==> src/rtl/uart_char_rx.sv <==
// 8N1 serial character receiver: oversampled start validation, LSB-first framing,
// a small byte FIFO drained over valid/ready, and a saturating received-character count.
module uart_char_rx #(
   parameter int CLKS_PER_BIT = 16,
   parameter int FIFO_DEPTH   = 4
) (
   input  logic       clk,
   input  logic       rst_n,
   input  logic       ena,
   input  logic       rx,
   input  logic       err_clr,
   input  logic       rx_ready,
   output logic [7:0] rx_data,
   output logic       rx_valid,
   output logic       frame_err,
   output logic       overrun,
   output logic [7:0] chars_received
);

   localparam int CW = $clog2(CLKS_PER_BIT);
   localparam int AW = $clog2(FIFO_DEPTH);
   localparam logic [CW-1:0] CNT_HALF = CW'(CLKS_PER_BIT/2 - 1);
   localparam logic [CW-1:0] CNT_LAST = CW'(CLKS_PER_BIT - 1);

   typedef enum logic [2:0] {ST_IDLE, ST_START, ST_DATA, ST_STOP, ST_BREAK} state_t;

   state_t        state, next_state;
   logic          sync1, rx_s;
   logic [CW-1:0] bit_cnt;
   logic [2:0]    bit_idx;
   logic [7:0]    shift;
   logic          sample_bit, push, frame_set;

   logic [7:0]    mem [FIFO_DEPTH];
   logic [AW:0]   wr_ptr, rd_ptr;
   logic          empty, full, pop, do_push, drop;

   // Synchronizer resets to the idle (high) line level so reset never looks like a start bit.
   always_ff @(posedge clk or negedge rst_n) begin
      if (!rst_n) begin
         sync1 <= 1'b1;
         rx_s  <= 1'b1;
      end else begin
         sync1 <= rx;
         rx_s  <= sync1;
      end
   end

   always_ff @(posedge clk or negedge rst_n) begin
      if (!rst_n) state <= ST_IDLE;
      else        state <= next_state;
   end

   always_comb begin
      next_state = state;
      sample_bit = 1'b0;
      push       = 1'b0;
      frame_set  = 1'b0;
      case (state)
         ST_IDLE:  if (rx_s == 1'b0) next_state = ST_START;
         ST_START: if (bit_cnt == CNT_HALF) next_state = rx_s ? ST_IDLE : ST_DATA;
         ST_DATA: begin
            if (bit_cnt == CNT_LAST) begin
               sample_bit = 1'b1;
               if (bit_idx == 3'd7) next_state = ST_STOP;
            end
         end
         ST_STOP: begin
            if (bit_cnt == CNT_LAST) begin
               if (rx_s) begin
                  push       = 1'b1;
                  next_state = ST_IDLE;
               end else begin
                  frame_set  = 1'b1;
                  next_state = ST_BREAK;
               end
            end
         end
         ST_BREAK: if (rx_s) next_state = ST_IDLE;
         default:  next_state = ST_IDLE;
      endcase
      // Disable overrides the transition only; a push decided this cycle still lands.
      if (!ena) next_state = ST_IDLE;
   end

   always_ff @(posedge clk or negedge rst_n) begin
      if (!rst_n) begin
         bit_cnt <= '0;
         bit_idx <= '0;
         shift   <= '0;
      end else begin
         if (next_state != state || sample_bit) bit_cnt <= '0;
         else                                   bit_cnt <= bit_cnt + CW'(1);
         if (state != ST_DATA) bit_idx <= '0;
         else if (sample_bit)  bit_idx <= bit_idx + 3'd1;
         if (sample_bit) shift[bit_idx] <= rx_s;
      end
   end

   assign empty    = (wr_ptr == rd_ptr);
   assign full     = (wr_ptr[AW] != rd_ptr[AW]) && (wr_ptr[AW-1:0] == rd_ptr[AW-1:0]);
   assign pop      = !empty && rx_ready;
   // A pop in the same cycle frees the slot, so a full FIFO can still accept.
   assign do_push  = push && (!full || pop);
   assign drop     = push && full && !pop;
   assign rx_valid = !empty;
   assign rx_data  = mem[rd_ptr[AW-1:0]];

   always_ff @(posedge clk or negedge rst_n) begin
      if (!rst_n) begin
         for (int i = 0; i < FIFO_DEPTH; i++) mem[i] <= '0;
         wr_ptr         <= '0;
         rd_ptr         <= '0;
         chars_received <= '0;
         frame_err      <= 1'b0;
         overrun        <= 1'b0;
      end else begin
         if (do_push) begin
            mem[wr_ptr[AW-1:0]] <= shift;
            wr_ptr              <= wr_ptr + (AW+1)'(1);
            if (chars_received != 8'hFF) chars_received <= chars_received + 8'd1;
         end
         if (pop) rd_ptr <= rd_ptr + (AW+1)'(1);
         if (frame_set)    frame_err <= 1'b1;
         else if (err_clr) frame_err <= 1'b0;
         if (drop)         overrun   <= 1'b1;
         else if (err_clr) overrun   <= 1'b0;
      end
   end

endmodule
==> config.mk <==
export PLATFORM = asap7
export DESIGN_NAME = uart_char_rx
export DESIGN_NICKNAME = d
export VERILOG_FILES = /design/src/rtl/uart_char_rx.sv
export SDC_FILE = /design/constraint.sdc
export NUM_CORES = 1
export LEC_CHECK = 0
export ABC_AREA = 1
export ABC_CLOCK_PERIOD_IN_PS = 250
export BUFFER_PORTS_ARGS = -buffer_cell BUFx4_ASAP7_75t_R
export CORE_MARGIN = 1.5
export CORE_UTILIZATION = 61
export CORNER = BC
export DETAILED_ROUTE_END_ITERATION = 12
export PLACE_DENSITY = 0.82
export SETUP_SLACK_MARGIN = 15.0
export SYNTH_ARGS = -nofsm -noshare
export SYNTH_HDL_FRONTEND = slang
export SYNTH_SLANG_ARGS = --single-unit
==> constraint.sdc <==
# times in ps, capacitances in fF
create_clock -name clk -period 250 [get_ports clk]
set_clock_uncertainty 5 [all_clocks]
set_input_delay 25 -clock clk [delete_from_list [all_inputs] [get_ports clk]]
set_output_delay 25 -clock clk [all_outputs]
set_load 5 [all_outputs]
==> results by group, run 1 <==
Outcome
  • Status: finished with violations
  • Failing checks: negative hold slack

Synth
  • Register area share after synthesis: 47.7%
  • Syn Std Cell Area: 54.0 sq um
  • Mapped Cells: 378
  • Netlist cell types: 30
  • Synth warnings: 1
  • Syn avg cell area: 0.143 sq um
  • Register bit count reported by yosys: 68

Critical path
  • Crit path required time: 220 ps
  • Crit path kind: reg2out
  • CP startpoint kind: flop
  • CP max stage delay: 48 ps
  • Worst setup EP type: output pin
  • Buf+Inv Stages, Crit Path: 3
  • Critical path's top delay family: buffers and inverters
  • CP Cell Sequence: BUFx6f, INVx3, NOR2x2, AO221x1, BUFx4
  • Critical path data arrival time: 195 ps
  • Crit path max fanout: 11
  • CP max-delay cell: DFFASRHQNx1

Global route
  • Vias in the first global route: 3112
  • Grt total ovfl: 0
  • Total track usage: 6.90%
  • Global-route wire length before repair: 1390 um
  • Pin count of the biggest net entering global routing: 69

Die
  • Initial Utilization: 62.6%
  • # IOs: 25
  • Die Footprint: 154 sq um
  • Die width: 12.4 um
  • Rows: 34
  • Die Span Y: 12.4 um
  • Core area: 86.3 sq um

Final layout
  • Area Growth Syn to Fin: 17.4%
  • FILL cells: 453
  • Net count, final: 491
  • Final Non-Filler Cells: 557
  • Number of diodes: 0
  • Share of cells above drive strength 1: 25.2%

Power
  • Register share of total power: 31.6%
  • Leak: 0.0326 uW
  • Cell internal pwr: 597 uW
  • Clock group share of total power: 30.1%
  • Pwr Density: 14700 mW/mm^2
  • Worst vdd ir: 4100 uV
  • Switching portion of total power: 36.1%
  • Combinational cell fraction of total power: 38.3%
  • Switching pwr: 337 uW

Clocking
  • Root Buffer: BUFx2
  • H-tree depth reported by CTS: 3
  • CTS tree: done
  • Worst skew pair latency: 45 ps
  • Clk buf depth: 2
  • CTS buffer count: 9
  • Clk sinks: 68
  • Worst-path clk slew: 24 ps

Detailed routing
  • Drt total wl: 835 um
  • Initial DRC count: 89
  • Detail Route Antenna Nets: 0
  • Drt pass-1 iters: 3
  • Drt drc: 0
  • Via count: 3419
  • Average routed wire per standard cell: 1.50 um
  • DR vias/cell: 6.14

Timing
  • Hold Vio Cnt, Final: 9
  • Setup repair after global routing missed its margin: false
  • Fin crit share: 90.1%
  • Hold Slack: -3.22 ps
  • Final setup vio count: 0
  • Fmax: 4.44 GHz
  • Max Slew Vio Count: 0
  • Headroom to the max-slew limit: 50.0%
  • Tmin final: 225 ps
  • Sum of negative setup slack: 0 ps
  • Slew @ Worst Pin: 160 ps

Placement
  • Dpl cells: 526
  • Buffers added on ports: 24
  • Gpl congestion: 0.553
  • Dpl hpwl: 620 um

Hold path
  • Hold crit path type: in2async

Flow run
  • Number of max-cap violations: 0
power groups by stage:
stage	Sequential [uW]	Clock [uW]	Combinational (uW)
after floorplan	304	0	255
after global placement	304	0	320
after detailed placement	305	0	324
after CTS	296	284	333
after global routing	297	296	373
final	295	281	358
placed cells by master (no fill, tap or decap), drive strengths merged:
master,instances
AND2,7
AND3,8
AO21,44
AO221,8
AO32,2
AOI21,9
BUF,62
DFFASRHQN,68
INV,65
NAND2,32
NAND3,2
NOR2,60
NOR3,6
OA21,23
OAI21,9
OR2,2
OR4,1
TIEHI,68
XNOR2,4
XOR2,9
per-layer routing:
metal | share of wire (%) | track usage, % | wire [um] | up-vias
M1 | - | - | - | 1330
M6 | 0 | 0 | 0 | 0
M7 | 0 | 0 | 0 | -
M2 | 39 | 16.0 | 327 | 1862
M5 | 3.4 | 2.53 | 28 | 0
M4 | 8.4 | 1.62 | 70 | 29
M3 | 49 | 13.7 | 408 | 198
worst paths after layout:
path	startpoint	end	slack, ps	cells past startpoint
worst max-delay path	rd_ptr[0]$_DFFE_PN0P_	rx_data[1]	25	5
worst min-delay path	rst_n	chars_received[2]$_DFFE_PN0P_	-3	2
worst max register to register	rd_ptr[0]$_DFFE_PN0P_	mem[30]$_DFFE_PN0P_	25	9
worst min register to register	sync1$_DFF_PN1_	rx_s$_DFF_PN1_	27	1
max in group asynchronous	rst_n	rx_s$_DFF_PN1_	160	2
min in group clk	ena	state[1]$_DFF_PN0_	5	4
cell usage after synthesis:
master       count  area, sq um
DFFASRHQNx1     68         25.8
INVx1           63         2.76
NOR2x1          58         5.07
AO21x1          42         3.67
NAND2x1         26         2.27
OA21x2          23         2.35
AOI21x1          9         1.05
BUFx2            9        0.656
OAI21x1          9         1.05
XOR2x2           9         1.44
AND3x1           8        0.700
AO221x1          8         1.17
NAND2x2          6        0.875
AND2x2           5        0.437
NOR3x1           5        0.802
BUFx3            4        0.350
BUFx6f           4        0.583
XNOR2x2          4        0.642
AND2x4           2        0.292
AO21x2           2        0.204
AO32x1           2        0.233
NAND3x1          2        0.321
NOR2x2           2        0.292
OR2x2            2        0.175
BUFx12f          1        0.262
INVx2            1       0.0583
INVx5            1        0.102
NOR3x2           1        0.292
OR4x1            1        0.102
TIEHIx1          1       0.0437
metrics by stage:
step / instance area (sq um) / worst slack (ps) / power (uW) / util (%) / hold slack, ps
6_report: 63.4 / 24.7 / 934 / 73.5 / -3.22
2_1_floorplan: 57.0 / 31.3 / 559 / - / -5.79
4_1_cts: 62.3 / 15.2 / 914 / 72.2 / 3.32
5_1_grt: 63.4 / 16.7 / 966 / 73.5 / 1.91
3_3_place_gp: 60.2 / 22.8 / 625 / 69.7 / 26.3
3_5_place_dp: 60.2 / 19.8 / 629 / 69.7 / 26.4
registers in the layout (all words and copies together), names as in the netlist:
signal          flops
overrun             1
wr_ptr              3
sync1               1
bit_idx             3
mem                32
state               3
bit_cnt             4
chars_received      8
rx_s                1
shift               8
frame_err           1
rd_ptr              3
cells by family (layout without fill, tap and decap cells):
logic type | after synthesis | count (layout) | share of synthesized area (%)
other | 1 | 68 | 0.0809
xor gates and xnor gates | 13 | 13 | 3.86
and+or+nand+nor | 118 | 118 | 21.5
AOI/OAI and AO/OA | 95 | 95 | 18.0
buffers and inverters | 83 | 127 | 8.82
DFF | 68 | 68 | 47.7
final cells by class:
| type | instances | area, sq um | area share [%] |
|---|---|---|---|
| tie | 68 | 2.97 | 4.69 |
| tap | 68 | 1.98 | 3.13 |
| sequential | 68 | 25.8 | 40.7 |
| multi-input combinational | 226 | 23.6 | 37.2 |
| clock buffer | 15 | 1.62 | 2.55 |
| timing repair buffer | 47 | 4.55 | 7.17 |
| inverter | 65 | 2.95 | 4.64 |
repair_timing:
action,CTS,global route
hold buffers,6,0
setup buffers,0,10
gates resized for setup,3,3
endpoints found under the hold margin,26,0
pin swaps,0,3
endpoints found under the setup margin,8,26
No activity file was read; power rests on OpenSTA's default activity.
==> inputs of run 2 (changes only) <==
--- a/config.mk
+++ b/config.mk
@@ -8,6 +8,7 @@
 export ABC_AREA = 1
 export ABC_CLOCK_PERIOD_IN_PS = 250
 export BUFFER_PORTS_ARGS = -buffer_cell BUFx4_ASAP7_75t_R
+export CORE_ASPECT_RATIO = 0.6
 export CORE_MARGIN = 1.5
 export CORE_UTILIZATION = 61
 export CORNER = BC
==> run 2 against run 1 <==
- the run still ends with negative hold slack unresolved
- register-to-register slack got worse by 5 ps
- flip-flop and latch count unchanged
- clock power increased by 2%
- total power increased by 2.5%
- cell area about the same
- worst hold slack improved by 1.8 ps
- critical path type is now reg2reg
==> results by group, run 2 (synthesized netlist as in run 1, its figures left out) <==
Outcome
  • Status: finished with violations
  • Failing checks: negative hold slack

Clocking
  • Worst skew pair latency: 47 ps (+2 ps)
  • H-tree depth reported by CTS: 3 (unchanged)
  • Clk sinks: 68 (unchanged)
  • Clk buf depth: 2 (unchanged)
  • Root Buffer: BUFx4
  • Worst-path clk slew: 15 ps (-9 ps)
  • CTS tree: done
  • CTS buffer count: 9 (unchanged)

Timing
  • Hold Slack: -1.42 ps (+1.81 ps)
  • Final setup vio count: 0 (unchanged)
  • Max Slew Vio Count: 0 (unchanged)
  • Hold Vio Cnt, Final: 2 (-7)
  • Sum of negative setup slack: 0 ps (unchanged)
  • Headroom to the max-slew limit: 53.1% (+3.1 points)
  • Fin crit share: 92.2% (+2.1 points)
  • Slew @ Worst Pin: 150 ps (-9.81 ps)
  • Setup repair after global routing missed its margin: true
  • Fmax: 4.34 GHz (-2.2%)
  • Tmin final: 230 ps (+5.17 ps)

Global route
  • Total track usage: 7.41% (+0.51 points)
  • Grt M3 use: 12.6% (-1.1 points)
  • Vias in the first global route: 3029 (-2.7%)
  • Global-route wire length before repair: 1490 um (+6.9%)
  • Pin count of the biggest net entering global routing: 69 (unchanged)
  • M2 GRT Util: 19.2% (+3.2 points)
  • Grt total ovfl: 0 (unchanged)
  • Busiest grt layer: M2
  • M4 Track Usage GR: 3.09% (+1.5 points)

Final layout
  • Number of diodes: 0 (unchanged)
  • FILL cells: 416 (-8.2%)
  • Most flop-heavy register: mem
  • Share of cells above drive strength 1: 25.2% (+0.050 points)
  • Area Growth Syn to Fin: 17.2% (about the same)
  • Max reg flops: 32 (unchanged)
  • Multi-input logic area: 23.5 sq um (-0.25%)
  • Net count, final: 494 (+0.61%)
  • Biggest regs: mem (32), chars_received (8), shift (8)
  • Final core area utilization: 74.6% (+1.1 points)
  • Most frequent cells in the layout: DFFASRHQNx1 (68), TIEHIx1 (68), INVx1 (63)
  • Non-Filler Cell Area, Final: 63.4 sq um (about the same)
  • FF+latch area: 25.8 sq um (unchanged)

Die
  • Die width: 15.2 um (+22%)
  • Core area: 84.9 sq um (-1.6%)
  • Die Footprint: 156 sq um (+1.2%)
  • # IOs: 25 (unchanged)
  • Die Span Y: 10.3 um (-17%)
  • Initial Utilization: 63.6% (+0.99 points)
  • Rows: 26 (-24%)

Detailed routing
  • WL M2: 373 um (+14%)
  • Drt drc: 0 (unchanged)
  • Initial DRC count: 111 (+25%)
  • Routed M3 length: 425 um (+4.2%)
  • Drt total wl: 933 um (+12%)
  • Detail Route Antenna Nets: 0 (unchanged)
  • M4 Routed Length: 119 um (+70%)
  • Average routed wire per standard cell: 1.72 um (+14%)
  • Drt pass-1 iters: 4 (+1)
  • DR vias/cell: 6.44 (+5.0%)
  • Via count: 3505 (+2.5%)

Hold path
  • Hold crit path type: in2async

Critical path
  • Critical path data arrival time: 259 ps (+64 ps)
  • Worst setup EP type: flop
  • Critical path's top delay family: simple AND/OR/NAND/NOR gates
  • CP startpoint kind: flop
  • Crit path max fanout: 16 (+5)
  • Crit path required time: 279 ps (+59 ps)
  • CP max stage delay: 53 ps (+5 ps)
  • CP Cell Sequence: NOR2x2, AND2x4, NAND2x2, NOR2x2, AND2x4, NAND2x2, AO21x2
  • Buf+Inv Stages, Crit Path: 0 (-3)
  • Crit path kind: reg2reg
  • CP max-delay cell: DFFASRHQNx1

Power
  • Switching portion of total power: 36.1% (about the same)
  • Combinational cell fraction of total power: 38.8% (+0.5 points)
  • Pwr Density: 15100 mW/mm^2 (+2.6%)
  • Clock group share of total power: 30.1% (about the same)
  • Cell internal pwr: 612 uW (+2.4%)
  • Switching pwr: 346 uW (+2.6%)
  • Leak: 0.0332 uW (+1.8%)
  • Register share of total power: 31.2% (-0.4 points)
  • Worst vdd ir: 4060 uV (-0.88%)

Placement
  • Gpl congestion: 0.542 (-2.0%)
  • DP Area: 59.7 sq um (-0.78%)
  • Dpl hpwl: 670 um (+8.0%)
  • Buffers added on ports: 24 (unchanged)

Flow run
  • Number of max-cap violations: 0 (unchanged)
[run 2: cell count changes in the layout (fill, tap and decap cells not counted), sizes merged]
cell / before / now
BUF: 62 / 64
INV: 65 / 66
[run 2: final cells by class]
type | count | share of cell area [%]
Sequential cell | 68 | 40.7
Multi-Input combinational cell | 226 | 37.1
Timing Repair Buffer | 50 | 7.89
Tie cell | 68 | 4.70
Inverter | 65 | 4.60
Clock buffer | 14 | 2.51
Tap cell | 52 | 2.39
Clock inverter | 1 | 0.115
[run 2: repair_timing]
action / CTS / global route
cloned: 0 / 0
pin swaps: 0 / 3
setup endpoints to repair: 8 / 19
setup buffers: 4 / 9
hold buffers: 6 / 0
resized for setup: 4 / 8
endpoints found under the hold margin: 28 / 0
[run 2: path summary, 6_finish.rpt]
kind	start	end	slack, ps	cells after the start
setup / recovery	bit_cnt[0]$_DFF_PN0_	mem[30]$_DFFE_PN0P_	20	7
hold / removal	rst_n	state[1]$_DFF_PN0_	-1	2
setup reg to reg	bit_cnt[0]$_DFF_PN0_	mem[30]$_DFFE_PN0P_	20	7
hold reg to reg	sync1$_DFF_PN1_	rx_s$_DFF_PN1_	27	1
max in group asynchronous	rst_n	rx_s$_DFF_PN1_	195	2
min in group clk	ena	state[1]$_DFF_PN0_	4	4
[run 2: per-layer routing]
metal	vias up	part of all wire, %
M1	1337	-
M6	0	0
M5	0	1.5
M3	223	46
M7	-	0
M4	27	13
M2	1918	40
[run 2: power groups by stage]
stage                     Clock, uW  Sequential (uW)  Combinational (uW)
after floorplan                   0              304                 255
after global placement            0              304                 330
after detailed placement          0              305                 332
after CTS                       290              299                 362
after global routing            304              299                 384
final                           288              299                 371
[run 2: per-stage QoR]
stage,total power (uW),std cells,worst slack [ps]
after floorplan,559,445,31.3
after global placement,634,510,21.9
after detailed placement,637,510,17.2
after CTS,950,535,16.4
after global routing,987,544,14.3
final,957,544,19.6
==> inputs of run 3 (changes only) <==
--- a/config.mk
+++ b/config.mk
@@ -6,14 +6,15 @@
 export NUM_CORES = 1
 export LEC_CHECK = 0
 export ABC_AREA = 1
-export ABC_CLOCK_PERIOD_IN_PS = 250
+export ABC_CLOCK_PERIOD_IN_PS = 280
 export BUFFER_PORTS_ARGS = -buffer_cell BUFx4_ASAP7_75t_R
 export CORE_ASPECT_RATIO = 0.6
 export CORE_MARGIN = 1.5
-export CORE_UTILIZATION = 61
+export CORE_UTILIZATION = 62
 export CORNER = BC
 export DETAILED_ROUTE_END_ITERATION = 12
-export PLACE_DENSITY = 0.82
+export GPL_TIMING_DRIVEN = 0
+export PLACE_DENSITY = 0.83
 export SETUP_SLACK_MARGIN = 15.0
 export SYNTH_ARGS = -nofsm -noshare
 export SYNTH_HDL_FRONTEND = slang
==> constraint.sdc (replaced) <==
# times in ps, capacitances in fF
create_clock -name clk -period 280 [get_ports clk]
set_clock_uncertainty 5 [all_clocks]
set_input_delay 28 -clock clk [delete_from_list [all_inputs] [get_ports clk]]
set_output_delay 28 -clock clk [all_outputs]
set_load 5 [all_outputs]
==> run 3 against run 2 <==
- the run now ends clean
- total power fell by 15%
- register-to-register slack improved by 15 ps
- die area fell by 1.2%
- non-clock buffer count shrank 3
- sequential power fell by 10%
- clock power decreased by 13%
- critical path depth fell by 3
- critical endpoint is now rx_data[6]
==> results by group, run 3 (synthesized netlist as in run 1, its figures left out) <==
Clocking
  • Clk sinks: 68 (unchanged)
  • CTS hold repair buffers: 4 (-2)
  • H-tree depth reported by CTS: 3 (unchanged)
  • Resized Gates After CTS: 0 (-4)
  • CTS buffer count: 9 (unchanged)
  • Worst skew pair latency: 46 ps (about the same)
  • Number of post-CTS setup repair buffers: 0 (-4)
  • Worst-path clk slew: 15 ps (about the same)
  • Root Buffer: BUFx4
  • CTS tree: done
  • Clk buf depth: 2 (unchanged)

Critical path
  • Crit path required time: 247 ps (-32 ps)
  • Critical path origin: rd_ptr[0]$_DFFE_PN0P_
  • Critical path data arrival time: 222 ps (-37 ps)
  • Critical path's top delay family: buffers and inverters
  • Buf+Inv Stages, Crit Path: 2 (+2)
  • CP max-delay cell: DFFASRHQNx1
  • Worst setup EP type: output pin
  • CP max stage delay: 53 ps (about the same)
  • Crit path max fanout: 9 (-7)
  • CP Cell Sequence: INVx1, NOR2x1, AO221x1, BUFx4
  • Crit path kind: reg2out
  • CP startpoint kind: flop
  • Reg2reg start: chars_received[0]$_DFFE_PN0P_

Timing
  • Fmax: 3.92 GHz
  • Headroom to the max-slew limit: 45.2% (-7.9 points)
  • Setup repair after global routing missed its margin: false
  • Final setup vio count: 0 (unchanged)
  • Sum of negative setup slack: 0 ps (unchanged)
  • Hold Vio Cnt, Final: 0 (-2)
  • Max Slew Vio Count: 0 (unchanged)
  • Fin crit share: 91.0%
  • Slew @ Worst Pin: 175 ps (+25.1 ps)
  • Tmin final: 255 ps

Detailed routing
  • Drt pass-1 iters: 2 (-2)
  • Max layer used: M5
  • Average routed wire per standard cell: 1.71 um (-0.38%)
  • Routed M3 length: 418 um (-1.6%)
  • Drt drc: 0 (unchanged)
  • Drt total wl: 926 um (-0.75%)
  • M4 Routed Length: 118 um (-0.84%)
  • DR vias/cell: 6.51 (+1.0%)
  • Via count: 3527 (+0.63%)
  • Detail Route Antenna Nets: 0 (unchanged)
  • Initial DRC count: 74 (-33%)
  • WL M2: 369 um (-1.1%)

Power
  • Worst vdd ir: 5060 uV (+25%)
  • Leak: 0.0331 uW (-0.44%)
  • Pwr Density: 12900 mW/mm^2 (-15%)

Final layout
  • Share of cells above drive strength 1: 24.7% (-0.51 points)
  • Number of diodes: 0 (unchanged)
  • Final core area utilization: 74.8% (+0.17 points)
  • Most flop-heavy register: mem
  • Net count, final: 491 (-0.61%)
  • Area Growth Syn to Fin: 16.5%
  • Most frequent cells in the layout: DFFASRHQNx1 (68), TIEHIx1 (68), INVx1 (63)
  • Max reg flops: 32 (unchanged)
  • Biggest regs: mem (32), chars_received (8), shift (8)

Global route
  • Global-route wire length before repair: 1530 um (+2.9%)
  • Grt total ovfl: 0 (unchanged)
  • Total track usage: 7.80% (+0.38 points)
  • Vias in the first global route: 3230 (+6.6%)
  • Pin count of the biggest net entering global routing: 69 (unchanged)

Die
  • Die Footprint: 154 sq um (-1.2%)
  • Core area: 84.2 sq um (-0.89%)
  • # IOs: 25 (unchanged)
  • Initial Utilization: 64.2% (+0.57 points)
  • Rows: 26 (unchanged)
  • Die width: 15.1 um (-0.65%)
  • Die Span Y: 10.2 um (-0.57%)

Hold path
  • Hold crit path type: in2async

Outcome
  • Status: finished clean

Placement
  • Dpl hpwl: 697 um (+4.1%)
  • Gpl congestion: 0.544 (+0.41%)
  • Buffers added on ports: 24 (unchanged)

Flow run
  • Number of max-cap violations: 0 (unchanged)
==> run 3: cell type report <==
cell class / instances / area, sq um
Buffer: 18 / 1.85
Tap cell: 52 / 1.52
Inverter: 65 / 2.92
Multi-Input combinational cell: 226 / 23.4
Tie cell: 68 / 2.97
Sequential cell: 68 / 25.8
Clock inverter: 1 / 0.0729
Clock buffer: 15 / 1.56
Timing Repair Buffer: 29 / 2.81
Fill cell: 442 / 21.2
==> run 3: report_power, final <==
group | internal [uW] | switching [uW] | leakage (uW)
Sequential | 248 | 21.0 | 0.00705
Clock | 128 | 123 | 0.00121
Combinational | 136 | 155 | 0.0248
==> run 3: worst paths after layout <==
path / to / slack, ps / cells past startpoint
worst min-delay path: chars_received[1]$_DFFE_PN0P_ / 0.1 / 2
worst max-delay path: rx_data[6] / 25 / 4
min in group clk: sync1$_DFF_PN1_ / 4 / 3
max in group asynchronous: rx_s$_DFF_PN1_ / 181 / 2
worst min register to register: rx_s$_DFF_PN1_ / 27 / 1
worst max register to register: chars_received[3]$_DFFE_PN0P_ / 34 / 9
==> run 3: per-stage QoR <==
| step | instance area [sq um] | hold WS [ps] | total power, uW | instances | setup slack (ps) |
|---|---|---|---|---|---|
| after floorplan | 57.0 | -2.79 | 499 | 445 | 61.3 |
| after global placement | 60.9 | 26.8 | 559 | 521 | 47.2 |
| after detailed placement | 60.9 | 27.1 | 563 | 521 | 42.3 |
| after CTS | 62.9 | 1.08 | 811 | 541 | 26.2 |
| after global routing | 62.9 | 1.22 | 834 | 542 | 18.0 |
| final | 62.9 | 0.144 | 810 | 542 | 25.1 |
==> run 3: metal layers <==
layer  vias to the layer above  global-route usage [%]
M1                        1331                       -
M2                        1922                    19.5
M3                         250                    14.1
M4                          24                    2.88
M5                           0                    1.79
M6                           0                       0
M7                           -                       0
